File: src/rtl/pwm_halfbridge_setpoint_sequencer_if.sv
// Setpoint request and tick-number bundle between an upstream controller and the
// half-bridge setpoint sequencer.
// Ports: request_valid/request_ready/duty_cycle/dead_time (request handshake),
//        load_enable, four tick numbers and two per-side disables (generator side).
interface pwm_halfbridge_setpoint_sequencer_if #(
  parameter int bitwidth = 8
);
  logic                request_valid;
  logic                request_ready;
  logic [bitwidth-1:0] duty_cycle;
  logic [bitwidth-1:0] dead_time;
  logic                load_enable;
  logic [bitwidth-1:0] tick_number_rising_edge_highside;
  logic [bitwidth-1:0] tick_number_falling_edge_highside;
  logic [bitwidth-1:0] tick_number_rising_edge_lowside;
  logic [bitwidth-1:0] tick_number_falling_edge_lowside;
  logic                disable_highside_output;
  logic                disable_lowside_output;

  // Upstream controller: offers setpoints and observes the generator-side outputs.
  modport master (
    output request_valid, duty_cycle, dead_time,
    input  request_ready, load_enable,
           tick_number_rising_edge_highside, tick_number_falling_edge_highside,
           tick_number_rising_edge_lowside, tick_number_falling_edge_lowside,
           disable_highside_output, disable_lowside_output
  );

  // Sequencer: accepts setpoints and drives the generator-side outputs.
  modport slave (
    input  request_valid, duty_cycle, dead_time,
    output request_ready, load_enable,
           tick_number_rising_edge_highside, tick_number_falling_edge_highside,
           tick_number_rising_edge_lowside, tick_number_falling_edge_lowside,
           disable_highside_output, disable_lowside_output
  );
endinterface

File: src/rtl/pwm_halfbridge_setpoint_sequencer.sv
// Purpose: turn a duty/dead-time request into four dead-time-separated edge ticks,
//          saturating either side to "off", and load them on the next counter overflow.
// Latency: accept N, compute N+1, ticks valid in ARMED at N+2, load_enable the cycle
//          after the first overflow rising edge seen in ARMED.
// Backpressure: request_ready is high only in IDLE; one request in flight at a time.
// Ports: clock, reset (sync, active-high), enable (global output enable),
//        counter_overflow (PWM counter level), bus (slave side of the setpoint interface).
module pwm_halfbridge_setpoint_sequencer #(
  parameter int bitwidth      = 8,
  parameter int max_dead_time = 15
) (
  input  logic clock,
  input  logic reset,
  input  logic enable,
  input  logic counter_overflow,
  pwm_halfbridge_setpoint_sequencer_if.slave bus
);

  localparam logic [bitwidth-1:0] max_dt_clamp = max_dead_time[bitwidth-1:0];

  typedef enum logic [1:0] {IDLE, COMPUTE, ARMED, LOAD} state_t;

  state_t              state;
  logic                ovf_prev;
  logic                ovf_edge;
  logic [bitwidth-1:0] duty_q;
  logic [bitwidth-1:0] dt_req_q;
  logic                hs_off_pending;
  logic                ls_off_pending;
  logic                hs_off_latched;
  logic                ls_off_latched;

  // Candidate computation on the captured request. The sum carries one extra bit
  // so that a low-side rising tick past the end of the period is detectable.
  logic [bitwidth-1:0] dt_clamped;
  logic [bitwidth:0]   ls_rise_sum;
  logic                hs_off_c;
  logic                ls_off_c;

  assign ovf_edge    = counter_overflow & ~ovf_prev;
  assign dt_clamped  = (dt_req_q > max_dt_clamp) ? max_dt_clamp : dt_req_q;
  assign ls_rise_sum = {1'b0, duty_q} + {1'b0, dt_clamped};
  // High side has no on-window when its falling tick does not exceed its rising tick.
  assign hs_off_c    = (duty_q <= dt_clamped);
  // Low side would have to turn on at or after the period wraps.
  assign ls_off_c    = ls_rise_sum[bitwidth];

  always_ff @(posedge clock) begin
    if (reset) begin
      state                                 <= IDLE;
      ovf_prev                              <= 1'b0;
      duty_q                                <= '0;
      dt_req_q                              <= '0;
      hs_off_pending                        <= 1'b0;
      ls_off_pending                        <= 1'b0;
      hs_off_latched                        <= 1'b0;
      ls_off_latched                        <= 1'b0;
      bus.request_ready                     <= 1'b1;
      bus.load_enable                       <= 1'b0;
      bus.tick_number_rising_edge_highside  <= '0;
      bus.tick_number_falling_edge_highside <= '0;
      bus.tick_number_rising_edge_lowside   <= '0;
      bus.tick_number_falling_edge_lowside  <= '0;
      bus.disable_highside_output           <= 1'b1;
      bus.disable_lowside_output            <= 1'b1;
    end else begin
      ovf_prev        <= counter_overflow;
      bus.load_enable <= 1'b0;
      // Enable gating follows every cycle; overridden below when new flags are adopted.
      bus.disable_highside_output <= ~enable | hs_off_latched;
      bus.disable_lowside_output  <= ~enable | ls_off_latched;

      case (state)
        IDLE: begin
          // An overflow edge coinciding with acceptance is deliberately not acted on:
          // the tick numbers are not computed yet.
          if (bus.request_valid) begin
            duty_q            <= bus.duty_cycle;
            dt_req_q          <= bus.dead_time;
            bus.request_ready <= 1'b0;
            state             <= COMPUTE;
          end
        end

        COMPUTE: begin
          bus.tick_number_rising_edge_highside  <= hs_off_c ? '0 : dt_clamped;
          bus.tick_number_falling_edge_highside <= hs_off_c ? '0 : duty_q;
          bus.tick_number_rising_edge_lowside   <= ls_off_c ? '0 : ls_rise_sum[bitwidth-1:0];
          bus.tick_number_falling_edge_lowside  <= '0;
          hs_off_pending                        <= hs_off_c;
          ls_off_pending                        <= ls_off_c;
          state                                 <= ARMED;
        end

        ARMED: begin
          if (ovf_edge) begin
            // Flags and disables switch together with the load strobe so the
            // generator never sees new ticks with stale side enables.
            bus.load_enable             <= 1'b1;
            hs_off_latched              <= hs_off_pending;
            ls_off_latched              <= ls_off_pending;
            bus.disable_highside_output <= ~enable | hs_off_pending;
            bus.disable_lowside_output  <= ~enable | ls_off_pending;
            state                       <= LOAD;
          end
        end

        LOAD: begin
          bus.request_ready <= 1'b1;
          state             <= IDLE;
        end

        default: begin
          bus.request_ready <= 1'b1;
          state             <= IDLE;
        end
      endcase
    end
  end

endmodule

File: src/flat_wrapper.sv
// flat-port wrapper written by rule: the top's interface ports become plain ports
module pwm_halfbridge_setpoint_sequencer_flat 
#(
  parameter int bitwidth      = 8,
  parameter int max_dead_time = 15
)
  (clock, reset, enable, counter_overflow, bus_request_valid, bus_duty_cycle, bus_dead_time, bus_request_ready, bus_load_enable, bus_tick_number_rising_edge_highside, bus_tick_number_falling_edge_highside, bus_tick_number_rising_edge_lowside, bus_tick_number_falling_edge_lowside, bus_disable_highside_output, bus_disable_lowside_output);
  pwm_halfbridge_setpoint_sequencer_if #(.bitwidth(bitwidth)) bus_i ();
  input  logic clock;
  input  logic reset;
  input  logic enable;
  input  logic counter_overflow;
  input wire logic [$bits(bus_i.request_valid)-1:0] bus_request_valid;
  input wire logic [$bits(bus_i.duty_cycle)-1:0] bus_duty_cycle;
  input wire logic [$bits(bus_i.dead_time)-1:0] bus_dead_time;
  output wire logic [$bits(bus_i.request_ready)-1:0] bus_request_ready;
  output wire logic [$bits(bus_i.load_enable)-1:0] bus_load_enable;
  output wire logic [$bits(bus_i.tick_number_rising_edge_highside)-1:0] bus_tick_number_rising_edge_highside;
  output wire logic [$bits(bus_i.tick_number_falling_edge_highside)-1:0] bus_tick_number_falling_edge_highside;
  output wire logic [$bits(bus_i.tick_number_rising_edge_lowside)-1:0] bus_tick_number_rising_edge_lowside;
  output wire logic [$bits(bus_i.tick_number_falling_edge_lowside)-1:0] bus_tick_number_falling_edge_lowside;
  output wire logic [$bits(bus_i.disable_highside_output)-1:0] bus_disable_highside_output;
  output wire logic [$bits(bus_i.disable_lowside_output)-1:0] bus_disable_lowside_output;
  assign bus_i.request_valid = bus_request_valid;
  assign bus_i.duty_cycle = bus_duty_cycle;
  assign bus_i.dead_time = bus_dead_time;
  assign bus_request_ready = bus_i.request_ready;
  assign bus_load_enable = bus_i.load_enable;
  assign bus_tick_number_rising_edge_highside = bus_i.tick_number_rising_edge_highside;
  assign bus_tick_number_falling_edge_highside = bus_i.tick_number_falling_edge_highside;
  assign bus_tick_number_rising_edge_lowside = bus_i.tick_number_rising_edge_lowside;
  assign bus_tick_number_falling_edge_lowside = bus_i.tick_number_falling_edge_lowside;
  assign bus_disable_highside_output = bus_i.disable_highside_output;
  assign bus_disable_lowside_output = bus_i.disable_lowside_output;
  pwm_halfbridge_setpoint_sequencer #(.bitwidth(bitwidth), .max_dead_time(max_dead_time)) u_core (.clock(clock), .reset(reset), .enable(enable), .counter_overflow(counter_overflow), .bus(bus_i));
endmodule
File: config.mk
export PLATFORM = asap7
export DESIGN_NAME = pwm_halfbridge_setpoint_sequencer_flat
export DESIGN_NICKNAME = d
export VERILOG_FILES = /design/src/rtl/pwm_halfbridge_setpoint_sequencer_if.sv /design/src/rtl/pwm_halfbridge_setpoint_sequencer.sv /design/src/flat_wrapper.sv
export SDC_FILE = /design/constraint.sdc
export NUM_CORES = 1
export LEC_CHECK = 0
export BUFFER_PORTS_ARGS = -buffer_cell BUFx2_ASAP7_75t_R
export CORE_UTILIZATION = 50
export CORNER = TC
export DETAILED_ROUTE_END_ITERATION = 6
export GPL_TIMING_DRIVEN = 0
export PLACE_DENSITY = 0.76
export SKIP_CTS_REPAIR_TIMING = 1
export SLEW_MARGIN = 5
export SYNTH_ARGS = -nofsm -noshare
export SYNTH_HDL_FRONTEND = slang
export SYNTH_SLANG_ARGS = --single-unit
File: constraint.sdc
# times in ps, capacitances in fF
create_clock -name clock -period 420 [get_ports clock]
set_clock_uncertainty 15 [all_clocks]
set_input_delay 21 -clock clock [delete_from_list [all_inputs] [get_ports clock]]
set_output_delay 21 -clock clock [all_outputs]
set_load 0.5 [all_outputs]
==> flow_metrics.env <==
export IMPL_status="finished clean"
export IMPL_ys_flop_type="DFFHQNx1"
export IMPL_synth_most_common_cell="DFFHQNx1"
export IMPL_critPathMaxStageDelay_ps=80
export IMPL_numCtsBuffers=5
export IMPL_htree_num_levels=2
export IMPL_place_inst=353
export IMPL_power_frac_seq_pct=46.1
export IMPL_routed_wl_um=574
export IMPL_wl_per_cell_um=1.428
export IMPL_dieArea_um2=98.68
export IMPL_regToRegStartpoint="u_core.dt_req_q[4]$_SDFFE_PP0P_"
export IMPL_max_slew_worst_pin_slew_ps=63.89
export IMPL_relSlewSlack_pct=80.03
export IMPL_crit_chain="AND5x1, NOR2x1, FAx1, MAJx2, MAJx2, OR5x1, AND3x1, OA21x2"
export IMPL_syn_area_um2=31.48
export IMPL_rsz0062_at_grt="no"
export IMPL_power_frac_comb_pct=27.1
export IMPL_path_buf_inv=0
export IMPL_slew_violations=0
export IMPL_critPathLaunchType="register"
export IMPL_via_count=2338
export IMPL_critPathCaptureType="register"
export IMPL_post_route_drc_count=0
export IMPL_async_reset_ff_share_pct=0
export IMPL_area_growth_pct=30.01
export IMPL_grt_overflow=0
export IMPL_critPathArrivalTime_ps=430
export IMPL_clock_fmax_mhz=2497
export IMPL_yosysSeqAreaShare_pct=43.54
export IMPL_clock_power_share_pct=26.8
export IMPL_cts_tree="done"
export IMPL_clk_pin_slew_ps=45
export IMPL_r2r_end="u_core.bus.tick_number_rising_edge_lowside[2]$_SDFFE_PP0P_"
export IMPL_post_dp_hpwl_um=424.9
export IMPL_antenna_cells=0
export IMPL_path_max_fanout=6
export IMPL_die_w_um=9.934
export IMPL_synth_top_area_share_pct=43.54
export IMPL_first_iter_violations=39
export IMPL_cp_common_cell="MAJx2"
export IMPL_port_buffers=44
export IMPL_num_rows=29
export IMPL_io_pins=57
export IMPL_yosys_top_cells_count="47 x DFFHQNx1, 37 x INVx1, 23 x NAND2x1"
export IMPL_clk_latency_ps=58
export IMPL_fin_ws_ps=19.52
export IMPL_grt_pass1_wl_um=880
export IMPL_layoutNonFillerInstCount=402
export IMPL_whs_path_depth=4
export IMPL_synth_cell_types=30
export IMPL_crit_slowest_cell="DFFHQNx1"
export IMPL_grt_usage_pct=6.791
export IMPL_syn_inst=240
export IMPL_crit_type="reg2reg"
export IMPL_synth_area_leaders="DFFHQNx1 44%, OA211x2 7.8%, NAND2x1 6.4%"
export IMPL_drive_gt1_share_pct=49.71
export IMPL_peakVddDrop_v=0.001983
export IMPL_crit_family="simple AND/OR/NAND/NOR gates"
export IMPL_p_switching_uw=93.58
export IMPL_maxCapViolCount=0
export IMPL_start_util_pct=50.99
export IMPL_cts_buffer_depth=2
export IMPL_post_synth_cell_area_avg_um2=0.1312
export IMPL_rr_worst_depth=8
export IMPL_coreArea_um2=61.73
export IMPL_globalplace_congestion=0.5010
export IMPL_p_int_uw=245.6
export IMPL_dp_slack_ps=26.39
export IMPL_setup_total_negative_slack_ps=0
export IMPL_synth_warnings=1
export IMPL_vias_per_cell=5.816
export IMPL_firstDrtPassIters=3
export IMPL_reg2reg_slack_ps=20
export IMPL_nNetsFinal=365
export IMPL_hold_viol_final=0
export IMPL_sw_frac_of_total_pct=27.58
export IMPL_finalCriticalPeriod_ps=400.5
export IMPL_finalCritPeriodShare_pct=95.35
export IMPL_hold_end="u_core.bus.load_enable$_SDFF_PP0_"
export IMPL_fillerInstances=331
export IMPL_root_buffer="BUFx2"
export IMPL_critPathRequiredTime_ps=450
export IMPL_finalSetupViolations=0
export IMPL_ant_nets=0
export IMPL_die_height_um=9.934
export IMPL_grt_pass1_vias=2048
export IMPL_hold_ws_ps=1.904
export IMPL_finalPower_uw=339.3
export IMPL_grt_max_degree=15
export IMPL_cts_sinks=47
export IMPL_synth_top_cell_by_area="DFFHQNx1"
export IMPL_leakage_nw=35.44
export IMPL_hold_class="in2reg"
export IMPL_ys_ff_latch=47
export IMPL_hold_start="counter_overflow"
export IMPL_p_per_area_mw_per_mm2=8290
==> power groups by stage <==
stage / Clock, mW / Sequential [mW] / Combinational (mW)
floorplan: 0 / 0.161 / 0.0703
global placement: 0 / 0.162 / 0.0847
detailed placement: 0 / 0.162 / 0.0853
CTS: 0.0911 / 0.156 / 0.0856
global route: 0.0947 / 0.157 / 0.0964
finish: 0.0910 / 0.156 / 0.0919
==> flip-flops by register name (all words and copies together) (netlist names) <==
signal	cells
u_core.ls_off_latched	1
u_core.hs_off_pending	1
u_core.bus.tick_number_falling_edge_highside	8
u_core.bus.tick_number_rising_edge_lowside	8
u_core.bus.disable_lowside_output	1
u_core.duty_q	8
u_core.ls_off_pending	1
u_core.bus.tick_number_rising_edge_highside	4
u_core.bus.request_ready	1
u_core.hs_off_latched	1
u_core.bus.load_enable	1
u_core.bus.disable_highside_output	1
u_core.ovf_prev	1
u_core.dt_req_q	8
u_core.state	2
==> logic make-up (layout without fill, tap and decap cells) <==
kind of cell | Yosys count | after routing | share of synthesized area, %
flops | 47 | 47 | 43.54
other cells | 1 | 12 | 0.1390
fa+ha+maj | 5 | 5 | 2.316
compound gates | 56 | 56 | 20.29
buf+inv | 59 | 152 | 10.24
xor+xnor | 8 | 8 | 4.076
simple gates | 64 | 64 | 19.41
==> worst max path at each step <==
stage	startpoint	endpoint	slack, ps	depth (start not counted)
floorplan	u_core.dt_req_q[7]$_SDFFE_PP0P_	u_core.bus.tick_number_rising_edge_lowside[0]$_SDFFE_PP0P_	55	8
global placement	u_core.dt_req_q[7]$_SDFFE_PP0P_	u_core.bus.tick_number_rising_edge_lowside[0]$_SDFFE_PP0P_	31	8
detailed placement	u_core.dt_req_q[7]$_SDFFE_PP0P_	u_core.bus.tick_number_rising_edge_lowside[3]$_SDFFE_PP0P_	26	8
CTS	u_core.dt_req_q[4]$_SDFFE_PP0P_	u_core.bus.tick_number_rising_edge_lowside[2]$_SDFFE_PP0P_	20	8
global route	u_core.dt_req_q[4]$_SDFFE_PP0P_	u_core.bus.tick_number_rising_edge_lowside[2]$_SDFFE_PP0P_	9	8
finish	u_core.dt_req_q[4]$_SDFFE_PP0P_	u_core.bus.tick_number_rising_edge_lowside[2]$_SDFFE_PP0P_	20	8
==> through the flow <==
stage / utilization (%) / cell area [um2]
5_1_grt: 66.30 / 40.93
4_1_cts: 61.45 / 37.94
6_report: 66.30 / 40.93
3_5_place_dp: 59.71 / 36.86
2_1_floorplan: - / 31.96
3_3_place_gp: 59.71 / 36.86
==> metal layers <==
layer,share of wire (%),GRT usage [%],wire (um),up-vias
M2,39,14.81,223,1192
M1,-,-,-,991
M5,3.5,2.330,20,0
M3,48,12.89,275,124
M4,9.6,3.267,55,31
M6,0,0,0,0
M7,0,0,0,-
==> placed cells by master, fill, tap and decap left out, types with 3 or more instances in the layout <==
cell      synthesis  routed
AO32x1            6       6
BUFx2            22     113
OAI22x1           3       3
XOR2x2            4       4
INVx1            37      37
XNOR2x2           4       4
MAJx2             4       4
OA21x2            6       6
OR3x1             5       5
AO21x1            9       9
OA211x2          21      21
AND5x1            3       3
DFFHQNx1         47      47
AND3x1           10      10
AOI21x1           4       4
TIELOx1           1      12
AND4x1            3       3
AND2x2           14      14
NAND2x1          23      23
==> tightest hold or removal path, delay by kind of cell <==
kind	cells	cell delay [ps]
and+or+nand+nor	2	38
buffers and inverters	2	36
==> area by class of cell <==
type | count | area (um2) | share of cell area [%]
clock buffer | 8 | 1.079 | 2.636
buffer | 22 | 1.604 | 3.919
timing repair buffer | 85 | 6.197 | 15.14
tap | 58 | 1.691 | 4.133
sequential | 47 | 13.71 | 33.49
multi-input combinational | 133 | 14.51 | 35.45
inverter | 37 | 1.618 | 3.954
tie | 12 | 0.5249 | 1.283
No activity file was read; power rests on OpenSTA's default activity.
